File: config.mk
export PLATFORM = asap7
export DESIGN_NAME = scan_index_seq
export DESIGN_NICKNAME = d
export VERILOG_FILES = /design/src/rtl/scan_pkg.sv /design/src/rtl/scan_index_seq_tick_prescaler.sv /design/src/rtl/scan_index_seq.sv
export SDC_FILE = /design/constraint.sdc
export NUM_CORES = 1
export LEC_CHECK = 0
export BUFFER_PORTS_ARGS = -buffer_cell BUFx2_ASAP7_75t_R
export CORE_MARGIN = 1.2
export CORE_UTILIZATION = 52
export CORNER = TC
export DETAILED_ROUTE_END_ITERATION = 12
export PLACE_DENSITY = 0.77
export SLEW_MARGIN = 40
export SYNTH_ARGS = -nofsm -noshare
export SYNTH_HDL_FRONTEND = slang
export SYNTH_SLANG_ARGS = --single-unit
File: constraint.sdc
# times in ps, capacitances in fF
create_clock -name clk -period 300 [get_ports clk]
set_clock_uncertainty 5 [all_clocks]
set_input_delay 30 -clock clk [delete_from_list [all_inputs] [get_ports clk]]
set_output_delay 30 -clock clk [all_outputs]
set_load 5 [all_outputs]
File: src/rtl/scan_pkg.sv
// scan_pkg: shared types and widths for the scan index sequencer and its downstream decoder
package scan_pkg;
  typedef enum logic [1:0] {IDLE, SCAN, MANUAL} state_t;
  localparam int IDX_W = 2;
  localparam int N_SEL = 4;
endpackage

File: src/rtl/scan_index_seq_tick_prescaler.sv
// tick_prescaler: dwell counter; tc is high in the last cycle of each TICK_DIV-cycle dwell
module tick_prescaler #(
  parameter int TICK_DIV = 50000,
  parameter int CNT_W = 16
) (
  input  logic clk,
  input  logic rst_n,
  input  logic clr,
  input  logic run,
  output logic tc
);
  logic [CNT_W-1:0] cnt;
  assign tc = run && cnt == CNT_W'(TICK_DIV - 1);
  always_ff @(posedge clk)
    if (!rst_n || clr) cnt <= '0;
    else if (run) cnt <= tc ? '0 : cnt + 1'b1;
endmodule

File: src/rtl/scan_index_seq.sv
// scan_index_seq: 2-bit select index sequencer with timed auto scan and req/ack manual load
module scan_index_seq
  import scan_pkg::*;
#(
  parameter int TICK_DIV = 50000,
  parameter int CNT_W = 16
) (
  input  logic             clk,
  input  logic             rst_n,
  input  logic             en,
  input  logic             mode,
  input  logic [IDX_W-1:0] man_idx,
  input  logic             man_req,
  output logic             man_ack,
  output logic [IDX_W-1:0] index,
  output logic             index_vld,
  output logic             tick,
  output logic             wrap
);
  state_t state, state_nx;
  logic req_armed, armed_nx, tc, clr, serve, tick_nx, wrap_nx;
  logic [IDX_W-1:0] index_nx;
  // Prescaler only runs while staying in SCAN, so mode/en changes swallow a coincident terminal count
  assign clr = !(state == SCAN && en && !mode);
  assign serve = state == MANUAL && en && mode && man_req && req_armed;
  tick_prescaler #(.TICK_DIV(TICK_DIV), .CNT_W(CNT_W)) u_pre (
    .clk(clk), .rst_n(rst_n), .clr(clr), .run(!clr), .tc(tc)
  );
  always_comb begin
    state_nx = !en ? IDLE : mode ? MANUAL : SCAN;
    index_nx = (state == IDLE && state_nx == SCAN) ? '0 : serve ? man_idx : tc ? index + 1'b1 : index;
    tick_nx = serve || tc;
    wrap_nx = tc && index == IDX_W'(N_SEL - 1);
    armed_nx = serve ? 1'b0 : (state == MANUAL && !man_req) ? 1'b1 : req_armed;
  end
  always_ff @(posedge clk)
    if (!rst_n) begin
      state <= IDLE;
      req_armed <= 1'b1;
      index <= '0;
      index_vld <= 1'b0;
      man_ack <= 1'b0;
      tick <= 1'b0;
      wrap <= 1'b0;
    end else begin
      state <= state_nx;
      req_armed <= armed_nx;
      index <= index_nx;
      index_vld <= state_nx != IDLE;
      man_ack <= serve;
      tick <= tick_nx;
      wrap <= wrap_nx;
    end
endmodule

==> metrics.cfg, run 1 <==
[sta]
drv_slew=0
fmax_mhz=3473
postLayoutSetupSlackWorst_ps=12.08
finalSetupViolCount=0
min_period_over_period=0.9597
worstMarginPinSlew_ps=78.53
period_minus_slack_ps=287.9
slew_headroom=0.7546
hold_viol=0
rsz0062_at_grt=no
holdWs_ps=5.542

[worst_setup_path]
cp_slowest_cell=OR5x1
r2r-start=u_pre.cnt[1]$_SDFFE_PP0P_
r2r-end=u_pre.cnt[15]$_SDFFE_PP0P_
r2r_slack_ps=12
ff2ff_path_depth=5
max_stage_delay_ps=68
critPathBufInv=0
worstPathArrival_ps=334
crit_cells=5
crit_required_ps=346
end_kind=register
critPathMaxFanout=6
path_cells=OR4x1 -> OR5x1 -> OR5x1 -> OR4x1 -> AND3x2
crit_path_start_kind=register
cp_top_family=simple AND/OR/NAND/NOR gates
critPathKind=register to register

[drt]
drt-initial-drc-count=26
wl_per_cell_um=1.440
firstDrtPassIters=2
route.detailed.drc=0
dr_total_vias=1184
drtAntennaViolNets=0
totalWireLength_um=278
vias_per_cell=6.135

[worst_hold_path]
whs_endpoint=index[0]$_SDFFE_PP0P_
worstHoldStart=man_idx[0]
hold_class=input pin to register
whs_path_depth=3

[pwr]
ir_worst_vdd_mv=4.713
power_density_nw_per_um2=7547
power_leakage_uw=0.01733

[floorplanning]
chipWidth_um=8.132
ioPinCount=13
die_h_um=8.132
num_rows=20
core_area_um2=30.62
die-area_um2=66.13
initial_utilization=0.5581

[placed_design]
gp_congestion=0.4502
io_buffers=12
hpwlAfterDp_um=211.3
place_ws_ps=15.43

[cts]
cts_sinks=25
cts_tree=built
cts_resized=0
cts_made_buffers=3
htreeDepth=1
clkTransAtPathRegs_ps=41
clock_path_buffers=2
worstSkewPairLatency_ps=49
clockRootBuffer=BUFx2

[yosys]
synth-adder-area-share=0
ys_warn_count=1
yosys.area_share.xor_xnor=0.02816
syn_avg_cell_area_um2=0.1295
synthesis.nets=139
synthSimpleGateAreaFrac=0.4010
yosys.cell_types.count=22
synth_compound_area_frac=0.06655
ys_ff_latch=25
ys_seq_area_frac=0.4266
synth_area_um2=17.09
synth_comb_area_leader=simple AND/OR/NAND/NOR gates
synthCells=132

[finish]
mostFrequentLayoutCells=DFFHQNx1 (25), BUFx2 (21), INVx1 (17)
layout-drive-gt1-share=0.3007
antennaDiodeCount=0
area.growth.synth_to_final_pct=15.44
final_nets=161
final_common_cell=DFFHQNx1

[global_routing]
grt_pass1_vias=1180
grt_max_degree=14
grt_usage=0.05461
grt_first_pass_wirelength_um=494
overflow=0

[flow_run]
maxCapViolations=0

[status]
status=finished, final reports clean

## layer usage
layer,vias to the layer above,GRT usage,routed length [um]
M7,-,0,0
M6,0,0,0
M5,0,0.02267,16
M4,14,0.01169,10
M3,40,0.1136,141
M2,631,0.1164,110
M1,499,-,-
## sequential cells by signal, indices dropped and copies added (netlist names)
| name | cells |
|---|---|
| index | 2 |
| index_vld | 1 |
| man_ack | 1 |
| req_armed | 1 |
| state | 2 |
| tick | 1 |
| u_pre.cnt | 16 |
| wrap | 1 |
## how the worst max path moves through the flow
stage | from | end | slack, ps
floorplan | u_pre.cnt[0]$_SDFFE_PP0P_ | u_pre.cnt[15]$_SDFFE_PP0P_ | -33
global placement | u_pre.cnt[0]$_SDFFE_PP0P_ | u_pre.cnt[15]$_SDFFE_PP0P_ | 21
detailed placement | u_pre.cnt[0]$_SDFFE_PP0P_ | u_pre.cnt[15]$_SDFFE_PP0P_ | 15
CTS | u_pre.cnt[1]$_SDFFE_PP0P_ | u_pre.cnt[15]$_SDFFE_PP0P_ | 14
global route | u_pre.cnt[1]$_SDFFE_PP0P_ | u_pre.cnt[15]$_SDFFE_PP0P_ | 7
finish | u_pre.cnt[1]$_SDFFE_PP0P_ | u_pre.cnt[15]$_SDFFE_PP0P_ | 12
## timing repair
| item | in CTS | in global routing |
|---|---|---|
| endpoints found under the hold margin | 5 | 0 |
| hold buffers | 5 | 0 |
| setup buffers | 0 | 0 |
## synthesized netlist by cell type
master / number / area, um2
AO21x1: 3 / 0.2624
INVx1: 17 / 0.7436
OR5x1: 3 / 0.3499
OR3x1: 11 / 0.9623
AND3x2: 1 / 0.1021
XOR2x2: 3 / 0.4811
BUFx2: 4 / 0.2916
BUFx6f: 2 / 0.2916
AO32x1: 1 / 0.1166
OA211x2: 1 / 0.1166
NAND3x1: 1 / 0.1604
AOI211x1: 1 / 0.1750
OR4x1: 7 / 0.7144
OR2x2: 5 / 0.4374
AND5x1: 3 / 0.3499
NAND2x1: 9 / 0.7873
OAI21x1: 4 / 0.4666
AND3x1: 15 / 1.312
NOR3x1: 3 / 0.4811
AND2x2: 9 / 0.7873
AND4x1: 4 / 0.4082
DFFHQNx1: 25 / 7.290
## worst register-to-register path, stage by stage, from the launching register on
cell and delay, ps:
DFFHQNx1 60, OR4x1 43, OR5x1 50, OR5x1 68
OR4x1 44, AND3x2 20
## cell families (layout without fill, tap and decap cells)
logic type / Yosys count / after routing
AOI/OAI and AO/OA: 10 / 10
xor gates and xnor gates: 3 / 3
buffers and inverters: 23 / 44
DFF: 25 / 25
and+or+nand+nor: 71 / 71
## final cells by class
class	count	area [um2]
clock buffers	4	0.2916
fillers	176	10.89
inverters	17	0.7436
multi-input cells	84	8.471
flip-flops and latches	25	7.290
well taps	40	1.166
repair buffers	23	1.764
## stage by stage
step           utilization  setup TNS [ps]  power [uW]  area [um2]  std cells
3_3_place_gp        0.6229               0       110.0       19.07        184
6_report            0.6443               0       148.9       19.73        193
5_1_grt             0.6443               0       153.0       19.73        193
3_5_place_dp        0.6229               0       110.1       19.07        184
4_1_cts             0.6443               0       150.2       19.73        193
2_1_floorplan            -          -99.93       107.7       17.09        132
## report_power, final
group	switching, uW	internal [uW]
Combinational	4.21	3.65
Clock	28.6	13.7
Sequential	0.479	98.3
Total	33.3	116
No activity file was read; power rests on OpenSTA's default activity.
==> run 2, diff against run 1 <==
--- a/config.mk
+++ b/config.mk
@@ -11,6 +11,7 @@
 export CORNER = TC
 export DETAILED_ROUTE_END_ITERATION = 12
 export PLACE_DENSITY = 0.77
+export SETUP_SLACK_MARGIN = 20.0
 export SLEW_MARGIN = 40
 export SYNTH_ARGS = -nofsm -noshare
 export SYNTH_HDL_FRONTEND = slang
==> metrics.cfg, run 2 (synthesis results as in run 1) <==
[status]
status=finished, final reports clean  ; unchanged

[finish]
final_nets=161  ; unchanged
fillers=180  ; was 176
final_cell_area_um2=19.73  ; unchanged
largest_reg_flops=16  ; unchanged
area.growth.synth_to_final_pct=15.44  ; unchanged
top_register=u_pre.cnt  ; unchanged
final_cells=193  ; unchanged
antennaDiodeCount=0  ; unchanged
final_common_cell=DFFHQNx1  ; unchanged
top_regs=u_pre.cnt x16, index x2, state x2  ; unchanged
post-route-util=0.6443  ; unchanged
layout-drive-gt1-share=0.3007  ; unchanged
mostFrequentLayoutCells=DFFHQNx1 (25), BUFx2 (21), INVx1 (17)  ; unchanged

[worst_hold_path]
worstHoldStart=man_idx[0]  ; unchanged
whs_endpoint=index[0]$_SDFFE_PP0P_  ; unchanged
whs_path_depth=3  ; unchanged
hold_class=input pin to register  ; unchanged

[worst_setup_path]
ff2ff_path_depth=5  ; unchanged
crit_path_start_kind=register  ; unchanged
crit_required_ps=345  ; was 346 ps
critPathMaxFanout=6  ; unchanged
critPathKind=register to register  ; unchanged
worstPathArrival_ps=330  ; was 334 ps
r2r-start=u_pre.cnt[1]$_SDFFE_PP0P_  ; unchanged
r2r-end=u_pre.cnt[15]$_SDFFE_PP0P_  ; unchanged
r2r_slack_ps=15  ; was 12 ps
end_kind=register  ; unchanged

[placed_design]
place_ws_ps=14.67  ; was 15.43 ps
hpwlAfterDp_um=209.6  ; was 211.3 um
dp.cells=184  ; unchanged
gp_congestion=0.4510  ; was 0.4502
placed_area_um2=19.07  ; unchanged
io_buffers=12  ; unchanged

[cts]
worstSkewPairLatency_ps=50  ; was 49 ps
postCtsSetupBuffers=0  ; unchanged
clkTransAtPathRegs_ps=41  ; about the same
clock_path_buffers=2  ; unchanged
cts_sinks=25  ; unchanged
htreeDepth=1  ; unchanged
cts_made_buffers=3  ; unchanged
cts_tree=built  ; unchanged
clockRootBuffer=BUFx2  ; unchanged

[sta]
fmax_mhz=3505  ; was 3473 MHz
finalSetupViolCount=0  ; unchanged
drv_slew=0  ; unchanged
rsz0062_at_grt=yes  ; was no
period_minus_slack_ps=285.3  ; was 287.9 ps
postLayoutSetupSlackWorst_ps=14.71  ; was 12.08 ps
min_period_over_period=0.9510  ; was 0.9597
hold_viol=0  ; unchanged
slew_headroom=0.7655  ; was 0.7546
worstMarginPinSlew_ps=75.05  ; was 78.53 ps

[drt]
totalWireLength_um=273  ; was 278 um
firstDrtPassIters=3  ; was 2
drtAntennaViolNets=0  ; unchanged
vias_per_cell=6.119  ; was 6.135
dr_total_vias=1181  ; was 1184
wl_per_cell_um=1.415  ; was 1.440 um
route.detailed.drc=0  ; unchanged
drt-initial-drc-count=15  ; was 26

[floorplanning]
chipWidth_um=8.132  ; unchanged
die_h_um=8.132  ; unchanged
initial_utilization=0.5581  ; unchanged
core_area_um2=30.62  ; unchanged
die-area_um2=66.13  ; unchanged
ioPinCount=13  ; unchanged
num_rows=20  ; unchanged

[global_routing]
grt_pass1_vias=1131  ; was 1180
grt_usage=0.05330  ; was 0.05461
grt_first_pass_wirelength_um=479  ; was 494 um
overflow=0  ; unchanged
grt_max_degree=14  ; unchanged

[pwr]
power_density_nw_per_um2=7551  ; was 7547 nW/um2
power_leakage_uw=0.01733  ; unchanged
power_uw=149.0  ; was 148.9 uW
ir_worst_vdd_mv=5.283  ; was 4.713 mV

[flow_run]
maxCapViolations=0  ; unchanged

==> run 2: cell counts in the layout (fill, tap and decap cells not counted) <==
No cell type changed its count.
==> run 2: worst max-delay path by stage <==
stage | slack [ps] | start | depth (start not counted) | endpoint
after floorplan | -33 | u_pre.cnt[0]$_SDFFE_PP0P_ | 7 | u_pre.cnt[15]$_SDFFE_PP0P_
after global placement | 21 | u_pre.cnt[0]$_SDFFE_PP0P_ | 5 | u_pre.cnt[15]$_SDFFE_PP0P_
after detailed placement | 15 | u_pre.cnt[0]$_SDFFE_PP0P_ | 5 | u_pre.cnt[15]$_SDFFE_PP0P_
after CTS | 18 | u_pre.cnt[1]$_SDFFE_PP0P_ | 5 | u_pre.cnt[15]$_SDFFE_PP0P_
after global routing | 14 | u_pre.cnt[1]$_SDFFE_PP0P_ | 5 | u_pre.cnt[15]$_SDFFE_PP0P_
final | 15 | u_pre.cnt[1]$_SDFFE_PP0P_ | 5 | u_pre.cnt[15]$_SDFFE_PP0P_
==> run 2: timing repair <==
action | in CTS | in global routing
gates resized for setup | 0 | 0
hold endpoints to repair | 4 | 0
pin swaps | 4 | 1
endpoints found under the setup margin | 4 | 4
hold buffers | 5 | 0
==> run 2: routing by layer <==
metal  GRT usage  vias up  wire length (um)  share of wire
M7             0        -                 0              0
M6             0        0                 0              0
M1             -      499                 -              -
M5       0.01952        0                11          0.040
M4       0.01415       13                17          0.062
M2        0.1173      618               107           0.39
M3        0.1076       51               136           0.50
==> run 2: power breakdown <==
part / total, uW / internal [uW] / switching, uW
Clock: 42.4 / 13.7 / 28.7
Combinational: 7.85 / 3.65 / 4.19
Sequential: 98.7 / 98.3 / 0.481
Total: 149 / 116 / 33.4
==> run 2: through the flow <==
stage                     hold slack (ps)  setup TNS (ps)
after global placement              49.12               0
after detailed placement            49.78               0
after global routing                4.157               0
after CTS                           5.156               0
final                               6.092               0
after floorplan                     26.85          -99.93
==> run 2: area by class of cell <==
cell class / count / area (um2) / area share
clock buffers: 4 / 0.2916 / 0.01478
multi-input cells: 84 / 8.471 / 0.4294
inverters: 17 / 0.7436 / 0.03769
well taps: 40 / 1.166 / 0.05913
flip-flops and latches: 25 / 7.290 / 0.3695
repair buffers: 23 / 1.764 / 0.08943
==> run 2: worst max-delay path: stages (launching register included) <==
cell,delay [ps]
DFFHQNx1,61
OR4x1,45
OR5x1,43
OR5x1,67
OR4x1,44
AND3x2,20
